File: config.mk
export PLATFORM = ihp-sg13g2
export DESIGN_NAME = golay_coder
export DESIGN_NICKNAME = d
export VERILOG_FILES = /design/src/rtl/golay_coder.sv
export SDC_FILE = /design/constraint.sdc
export NUM_CORES = 1
export LEC_CHECK = 0
export BUFFER_PORTS_ARGS = -buffer_cell sg13g2_buf_2
export CAP_MARGIN = 20
export CELL_PAD_IN_SITES_DETAIL_PLACEMENT = 0
export CELL_PAD_IN_SITES_GLOBAL_PLACEMENT = 1
export CORE_UTILIZATION = 46
export CTS_CLUSTER_DIAMETER = 200
export CTS_CLUSTER_SIZE = 5
export DETAILED_ROUTE_END_ITERATION = 16
export GPL_ROUTABILITY_DRIVEN = 0
export HOLD_SLACK_MARGIN = 0.03
export PLACE_DENSITY = 0.83
export SLEW_MARGIN = 0
export SYNTH_ARGS = -nofsm -noshare
export SYNTH_HDL_FRONTEND = slang
export SYNTH_SLANG_ARGS = --single-unit
File: constraint.sdc
create_clock -name clk -period 1.6 [get_ports clk]
set_clock_uncertainty 0.1 [all_clocks]
set_input_delay 0.32 -clock clk [delete_from_list [all_inputs] [get_ports clk]]
set_output_delay 0.32 -clock clk [all_outputs]
set_load 0.03 [all_outputs]
File: src/rtl/golay_coder.sv
// -----------------------------------------------------------------------------
// golay_coder
//   Sequential extended Golay (24,12) encoder for the link transmit path.
//   A 12-bit data word is captured from IDLE when enable is high. The encoder
//   then produces one parity bit per clock for 12 clocks, loads the systematic
//   codeword {data, parity}, and pulses finish for one cycle. With enable held
//   high, a new word is captured every 15 cycles.
//
// Ports
//   clk            in   1   rising-edge system clock
//   rst_n          in   1   synchronous active-low reset
//   input_vector   in  12   data word, bit 11 = MSB
//   enable         in   1   level request to encode, honoured only while ready
//   output_vector  out 24   last completed codeword, [23:12] data, [11:0] parity
//   ready          out  1   high while idle and able to accept a word
//   finish         out  1   one-cycle pulse when output_vector is updated
// -----------------------------------------------------------------------------
module golay_coder (
  input  logic        clk,
  input  logic        rst_n,
  input  logic [11:0] input_vector,
  input  logic        enable,
  output logic [23:0] output_vector,
  output logic        ready,
  output logic        finish
);

  typedef enum logic [1:0] {
    ST_IDLE = 2'd0,
    ST_BUSY = 2'd1,
    ST_DONE = 2'd2
  } state_t;

  // Row of the parity matrix B selected by the bit counter. Counter value c
  // selects row r(c+1), which produces parity bit p[11-c].
  function automatic logic [11:0] row_mask(input logic [3:0] idx);
    logic [11:0] row;
    case (idx)
      4'd0:    row = 12'b110111000101;
      4'd1:    row = 12'b101110001011;
      4'd2:    row = 12'b011100010111;
      4'd3:    row = 12'b111000101101;
      4'd4:    row = 12'b110001011011;
      4'd5:    row = 12'b100010110111;
      4'd6:    row = 12'b000101101111;
      4'd7:    row = 12'b001011011101;
      4'd8:    row = 12'b010110111001;
      4'd9:    row = 12'b101101110001;
      4'd10:   row = 12'b011011100011;
      4'd11:   row = 12'b111111111110;
      default: row = 12'b000000000000;
    endcase
    return row;
  endfunction

  // Even-parity reduction of the masked data word.
  function automatic logic masked_parity(input logic [11:0] mask,
                                         input logic [11:0] data);
    return ^(mask & data);
  endfunction

  state_t      r_state;
  logic [11:0] r_data;
  logic [11:0] r_parity;
  logic [3:0]  r_count;
  logic [23:0] r_out;
  logic        r_ready;
  logic        r_finish;

  logic [11:0] w_row;
  logic        w_bit;

  // Parity bit for the row currently addressed by the counter.
  always_comb begin
    w_row = 12'd0;
    w_bit = 1'b0;
    if (r_state == ST_BUSY) begin
      w_row = row_mask(r_count);
      w_bit = masked_parity(w_row, r_data);
    end else begin
      w_row = 12'd0;
      w_bit = 1'b0;
    end
  end

  // Encoder state machine with registered outputs.
  always_ff @(posedge clk) begin
    if (!rst_n) begin
      r_state  <= ST_IDLE;
      r_data   <= 12'd0;
      r_parity <= 12'd0;
      r_count  <= 4'd0;
      r_out    <= 24'd0;
      r_ready  <= 1'b1;
      r_finish <= 1'b0;
    end else begin
      case (r_state)
        ST_IDLE: begin
          r_finish <= 1'b0;
          // The first idle edge after a completion only re-arms ready, so
          // a held enable gives a 15-cycle period with finish and ready
          // never high together.
          if (!r_ready) begin
            r_ready <= 1'b1;
          end else if (enable) begin
            r_data   <= input_vector;
            r_parity <= 12'd0;
            r_count  <= 4'd0;
            r_ready  <= 1'b0;
            r_state  <= ST_BUSY;
          end else begin
            r_state <= ST_IDLE;
          end
        end

        ST_BUSY: begin
          // Shift in MSB first: after 12 edges p[11] sits at bit 11.
          r_parity <= {r_parity[10:0], w_bit};
          if (r_count == 4'd11) begin
            r_count <= 4'd0;
            r_state <= ST_DONE;
          end else begin
            r_count <= r_count + 4'd1;
          end
        end

        ST_DONE: begin
          r_out    <= {r_data, r_parity};
          r_finish <= 1'b1;
          r_state  <= ST_IDLE;
        end

        default: begin
          r_state  <= ST_IDLE;
          r_count  <= 4'd0;
          r_ready  <= 1'b1;
          r_finish <= 1'b0;
        end
      endcase
    end
  end

  assign output_vector = r_out;
  assign ready         = r_ready;
  assign finish        = r_finish;

endmodule

File: ihp-sg13g2_excerpts/config.mk
# From ihp-sg13g2/config.mk (excerpt)
# The design's config.mk overrides what is set with ?=.
export DONT_USE_CELLS += \
sg13g2_lgcp_1 \
sg13g2_sighold \
sg13g2_slgcp_1 \
sg13g2_dfrbp_2
export MIN_ROUTING_LAYER    ?= Metal2
export MAX_ROUTING_LAYER    ?= Metal5
File: ihp-sg13g2_excerpts/tech.lef
# From ihp-sg13g2/lef/sg13g2_tech.lef (excerpt)
LAYER Metal2
  TYPE ROUTING ;
  DIRECTION VERTICAL ;
  PITCH 0.48 ;
  WIDTH 0.20 ;
END Metal2
LAYER Metal3
  TYPE ROUTING ;
  DIRECTION HORIZONTAL ;
  PITCH 0.42 ;
  WIDTH 0.20 ;
END Metal3
LAYER Metal4
  TYPE ROUTING ;
  DIRECTION VERTICAL ;
  PITCH 0.48 ;
  WIDTH 0.20 ;
END Metal4
LAYER Metal5
  TYPE ROUTING ;
  DIRECTION HORIZONTAL ;
  PITCH 0.42 ;
  WIDTH 0.20 ;
END Metal5
# From ihp-sg13g2/lef/sg13g2_stdcell.lef (excerpt)
SITE CoreSite
  CLASS CORE ;
  SIZE 0.48 BY 3.78 ;
END CoreSite
File: ihp-sg13g2_excerpts/setRC.tcl
# From ihp-sg13g2/setRC.tcl (excerpt)
# kohm/um and pF/um, for estimates until the routed wires are extracted.
set_layer_rc -layer Metal2 -resistance 2.53519E-03 -capacitance 1.69121E-04
set_layer_rc -layer Metal3 -resistance 1.54329E-03 -capacitance 1.82832E-04
set_layer_rc -layer Metal4 -resistance 6.31424E-04 -capacitance 1.66454E-04
set_layer_rc -layer Metal5 -resistance 6.84051E-04 -capacitance 8.57431E-05
set_wire_rc -signal -resistance 2.07259E-03 -capacitance 1.73072E-04
set_wire_rc -clock -resistance 2.48603E-03 -capacitance 1.44812E-04
File: ihp-sg13g2_excerpts/cells.lib
/* An excerpt, not the whole library; the values are those that the flow read. Cells: for some kinds
   of gate, the type with the most total area after synthesis. It also covers part of the worst
   setup path after synthesis. Some of that path's arcs have their delay table, in full. Everything
   else is left out. */
/* ihp-sg13g2/lib/sg13g2_stdcell_typ_1p20V_25C.lib */
library (sg13g2_stdcell_typ_1p20V_25C) {
  delay_model : table_lookup;
  capacitive_load_unit (1,pf);
  leakage_power_unit : "1pW";
  time_unit : "1ns";
  voltage_unit : "1V";
  nom_temperature : 25;
  nom_voltage : 1.2;
  operating_conditions (sg13g2_stdcell_typ_1p20V_25C) {
    process : 1;
    temperature : 25;
    voltage : 1.2;
  }
  lu_table_template (TIMING_DELAY_7x7ds1) {
    variable_1 : input_net_transition;
    variable_2 : total_output_net_capacitance;
  }
  cell (sg13g2_a21oi_1) {
    area : 9.072;
    cell_leakage_power : 114.477;
    pin (Y) {
      direction : "output";
      function : "!((A1*A2)+B1)";
    }
    pin (A1) {
      direction : "input";
      capacitance : 0.00301392;
    }
    pin (A2) {
      direction : "input";
      capacitance : 0.00304949;
    }
    pin (B1) {
      direction : "input";
      capacitance : 0.00287829;
    }
  }
  cell (sg13g2_buf_4) {
    area : 14.5152;
    pin (X) {
      direction : "output";
      function : "A";
      timing () {
        related_pin : "A";
        timing_sense : positive_unate;
        timing_type : combinational;
        cell_rise (TIMING_DELAY_7x7ds1) {
          index_1 ("0.0186, 0.0966, 0.174, 0.3294, 0.6408, 1.263, 2.5074");
          index_2 ("0.001, 0.0936, 0.156, 0.2592, 0.432, 0.72, 1.2");
          values ( \
            "0.0708627, 0.146472, 0.190494, 0.262318, 0.382614, 0.582578, 0.915767", \
            "0.112562, 0.189354, 0.233147, 0.305124, 0.425221, 0.625319, 0.958699", \
            "0.142069, 0.221334, 0.264958, 0.336668, 0.456993, 0.657009, 0.989728", \
            "0.186016, 0.270647, 0.313167, 0.384914, 0.504516, 0.704125, 1.03711", \
            "0.250398, 0.343617, 0.387176, 0.458528, 0.576566, 0.774763, 1.10751", \
            "0.343592, 0.452729, 0.497676, 0.567669, 0.685707, 0.882699, 1.21466", \
            "0.476174, 0.609273, 0.659483, 0.731131, 0.84833, 1.04444, 1.3752" \
          );
        }
      }
    }
    pin (A) {
      direction : "input";
      capacitance : 0.00370215;
    }
  }
  cell (sg13g2_dfrbpq_1) {
    area : 48.9888;
    cell_leakage_power : 510.516;
    pin (Q) {
      direction : "output";
      function : "IQ";
    }
    pin (CLK) {
      direction : "input";
      capacitance : 0.00276968;
    }
    pin (D) {
      direction : "input";
      capacitance : 0.00141962;
    }
    pin (RESET_B) {
      direction : "input";
      capacitance : 0.00508666;
    }
    ff (IQ,IQN) {
      clear : "RESET_B'";
      clocked_on : "CLK";
      next_state : "D";
    }
  }
  cell (sg13g2_nand2_1) {
    area : 7.2576;
    cell_leakage_power : 81.2456;
    pin (Y) {
      direction : "output";
      function : "!(A*B)";
    }
    pin (A) {
      direction : "input";
      capacitance : 0.00288593;
    }
    pin (B) {
      direction : "input";
      capacitance : 0.00297812;
    }
  }
  cell (sg13g2_nor2b_2) {
    area : 12.7008;
    pin (Y) {
      direction : "output";
      function : "!(A+!B_N)";
      timing () {
        related_pin : "B_N";
        timing_sense : positive_unate;
        timing_type : combinational;
        cell_rise (TIMING_DELAY_7x7ds1) {
          index_1 ("0.0186, 0.0966, 0.174, 0.3294, 0.6408, 1.263, 2.5074");
          index_2 ("0.001, 0.0468, 0.078, 0.1296, 0.216, 0.36, 0.6");
          values ( \
            "0.0785573, 0.213982, 0.30378, 0.452294, 0.700361, 1.11411, 1.80351", \
            "0.116584, 0.252127, 0.34221, 0.490906, 0.739416, 1.15316, 1.84362", \
            "0.14183, 0.278166, 0.368214, 0.51686, 0.765546, 1.17908, 1.86885", \
            "0.178896, 0.316831, 0.406917, 0.555457, 0.803968, 1.21797, 1.90772", \
            "0.230183, 0.372619, 0.462722, 0.611102, 0.859727, 1.27363, 1.96328", \
            "0.299348, 0.451771, 0.541562, 0.690273, 0.938432, 1.35275, 2.04218", \
            "0.39223, 0.563752, 0.653312, 0.801278, 1.05065, 1.46385, 2.15312" \
          );
        }
      }
    }
    pin (A) {
      direction : "input";
      capacitance : 0.00567165;
    }
    pin (B_N) {
      direction : "input";
      capacitance : 0.00268047;
    }
  }
  cell (sg13g2_o21ai_1) {
    area : 9.072;
    cell_leakage_power : 126.64;
    pin (Y) {
      direction : "output";
      function : "!((A1+A2)*B1)";
    }
    pin (A1) {
      direction : "input";
      capacitance : 0.00337155;
    }
    pin (A2) {
      direction : "input";
      capacitance : 0.0033406;
    }
    pin (B1) {
      direction : "input";
      capacitance : 0.00320963;
    }
  }
}
## Use of the excerpt's cells after synthesis

Instances and area:

| cell | number | total area (um^2) |
|---|---|---|
| dfrbpq_1 | 68 | 3331.2 |
| o21ai_1 | 54 | 489.9 |
| a21oi_1 | 50 | 453.6 |
| nand2_1 | 62 | 450.0 |
| buf_4 | 6 | 87.1 |
| nor2b_2 | 1 | 12.7 |
| other types (24) | 128 | 1191.3 |
| total | 369 | 6015.8 |

## Slew, load and delay along the worst setup path after synthesis

No wires, ideal clock.

- Path kind: input port to flip-flop
- Input arrival: 0.3200 ns

Arcs:

| cell | arc | edges | slew at the input (ns) | load capacitance (pF) | arc delay (ns) |
|---|---|---|---|---|---|
| nand3b_1 | C to Y | fall to rise | 0.0000 | 0.0039 | 0.0321 |
| buf_4 | A to X | rise to rise | 0.0574 | 0.0241 | 0.1106 |
| a22oi_1 | A2 to Y | rise to fall | 0.0424 | 0.0088 | 0.0914 |
| o21ai_1 | A2 to Y | fall to rise | 0.0843 | 0.0068 | 0.1253 |
| buf_4 | A to X | rise to rise | 0.1102 | 0.0334 | 0.1448 |
| nor2b_2 | B_N to Y | rise to rise | 0.0529 | 0.0064 | 0.1112 |
| o21ai_1 | B1 to Y | rise to fall | 0.0479 | 0.0030 | 0.0476 |
| a21oi_1 | A1 to Y | fall to rise | 0.0433 | 0.0014 | 0.0575 |

- Data arrival time: 1.0406 ns
- Data required time: 1.3736 ns
- Slack: 0.3330 ns

==> metrics.txt <==
Reg clk slew, reported paths ~30 ps; Setup TNS 0 ps; endpoint class of the critical path flop; Most used DFF post-synth dfrbpq_1; routed wl Metal3 approximately 4400 um; Vias/cell ~5.3; first drt pass iteration count 4; Util after Layout 0.5901; mux contribution to synthesized area 0.003016; Area Growth Syn to Fin 22.32%; Clk Latency, worst-skew pair 330 ps; worst-margin pin slew between 300 and 400 ps; slew margin rel. 0.8799; synth warn 1; Placed Area between 6000 and 7000 sq um; Final ANT Viol Nets 0; Critical Path AT between 1500 and 2000 ps; complex-gate fraction of the synthesized area 0.2013; dominant cell type by area after synthesis dfrbpq_1; Post-Syn Area roughly 6000 sq um; Metal2 wire length about 6000 um; Yosys top cell area share 0.5538; CP peak stage delay roughly 220 ps; cell chosen for the clock root buf_4; n_taps 0; post_cts resized 0; dpl cells approximately 500; setup ws final between 150 and 200 ps; first-pass GRT wire length roughly 18000 um; Static Leakage between 300 and 400 nW; WS Path Type flop to flop; Vias about 2700; Die Area between 20000 and 25000 sq um; # nets final roughly 520; final hold viol count 0; CP Data Required Time 1700 ps; # port buffers 40; sequential-to-total area share from yosys stat 0.5538; XOR/XNOR Fraction of Synth Area 0.03137; largest net degree at the start of global routing 17; post-synth cell types 30; Detail Placement HPWL around 8500 um; pins over their fanout limit 1; DIE WIDTH between 100 and 150 um; Ant. Diodes 0; clk sink count 68; min cycle time layout roughly 1400 ps; Max Cap Viol 0; outcome finished, violations left; CTS Hold Buffers Added 0; row cnt 29; CTS Buf Count 17; gr usage total 0.06997; hold slack roughly 55 ps; Setup WS pre-CTS between 60 and 70 ps; Setup Viol. Count Final 0; #FFs+latches synth 68; Worst Setup Start Kind flop; violated checks fanout limit; Ports roughly 40; Worst path slowest cell dfrbpq_1; Non-Filler Instances 517; Power Density 523.3 nW/um^2; routed len/inst between 20 and 25 um; HP Class input pin to flop; Post-Route WL 10740 um; initial antenna violation count 0; largest family of logic cells by synthesized area compound AO/OA/AOI/OAI gates; gr ovfl total 0; initial core utilization 0.4825; fin area ~7400 sq um; most frequent cells in the layout 68 x dfrbpq_1, 68 x tiehi, 62 x nand2_1; Post-Syn Instances approximately 370; Core Area between 10000 and 15000 sq um; syn avg cell area 16.31 sq um; maximum VDD drop 0.009979 V; drt initial violations roughly 190; die height between 100 and 150 um; share of cells above drive strength 1 0.1199; Synth area leaders dfrbpq_1 55%, o21ai_1 8.1%, a21oi_1 7.5%; DR WL Metal4 between 100 and 150 um; Power Total between 3 and 4 mW; period utilization 0.8852; RSZ-0062 raised after global routing false; H-Tree Depth 4; DR DRC count 0; critical path, cell by cell nor2b_1 -> nand4_1 -> o21ai_1 -> buf_1 -> buf_1 -> nand2_1 -> o21ai_1 -> a22oi_1; Slew Limit Fails 0; Post-CTS Setup Repair Bufs 0; CTS Buffer Depth 2; CP Max Fanout 8; vias in the first global route between 2000 and 3000; CTS tree built; Max Fclk around 710 MHz; simple-gate share of the synthesized area 0.1481
-- metal layers --
metal,vias to the layer above,GRT usage,share of wire
Metal1,1523,-,-
Metal2,1178,0.1846,0.57
Metal3,41,0.1044,0.41
Metal4,0,0,0.014
Metal5,-,0,0
-- synth_stat cells (all sizes together) (3+ instances only) --
cell type / n
dfrbpq: 68
nand2: 62
o21ai: 54
a21oi: 50
buf: 28
a22oi: 21
inv: 19
nor2: 16
xnor2: 11
nand2b: 9
nor2b: 7
nand3: 4
nor3: 3
or2: 3
-- logic make-up after synthesis --
family / count (synthesis)
compound gates: 128
xor+xnor: 13
buf+inv: 47
flops: 68
mux: 1
other cells: 1
simple gates: 111
-- cell type report --
| type | count | area, sq um |
|---|---|---|
| Clock buffer | 17 | 391.9 |
| Timing Repair Buffer | 80 | 664.1 |
| Inverter | 19 | 103.4 |
| Clock inverter | 12 | 65.32 |
| Multi-Input combinational cell | 253 | 2310 |
| Fill cell | 718 | 5111 |
| Sequential cell | 68 | 3331 |
| Tie cell | 68 | 493.5 |
-- where the power goes --
part / total, mW / internal [mW] / switching [mW]
logic: 0.235 / 0.0804 / 0.155
registers: 2.35 / 2.33 / 0.0218
clock network: 1.27 / 0.775 / 0.491
total: 3.85 / 3.18 / 0.667
-- final timing paths --
check / end / startpoint / depth (start not counted) / slack (ps)
hold / removal: ready$_SDFFE_PN1N_ / rst_n / 2 / 60
setup reg to reg: flop / r_state[0]$_SDFFE_PN0P_ / 8 / 180
setup / recovery: flop / r_state[0]$_SDFFE_PN0P_ / 8 / 180
hold reg to reg: output_vector[11]$_SDFFE_PN0P_ / r_parity[11]$_SDFFE_PN0P_ / 2 / 200
-- worst max-delay path, delay by kind of cell, from the launching register on --
family          cells  cell delay [ps]
compound gates      3              240
buf+inv             2              300
flops               1              220
simple gates        3              440
Note: power is estimated with default switching activity, not from simulation.
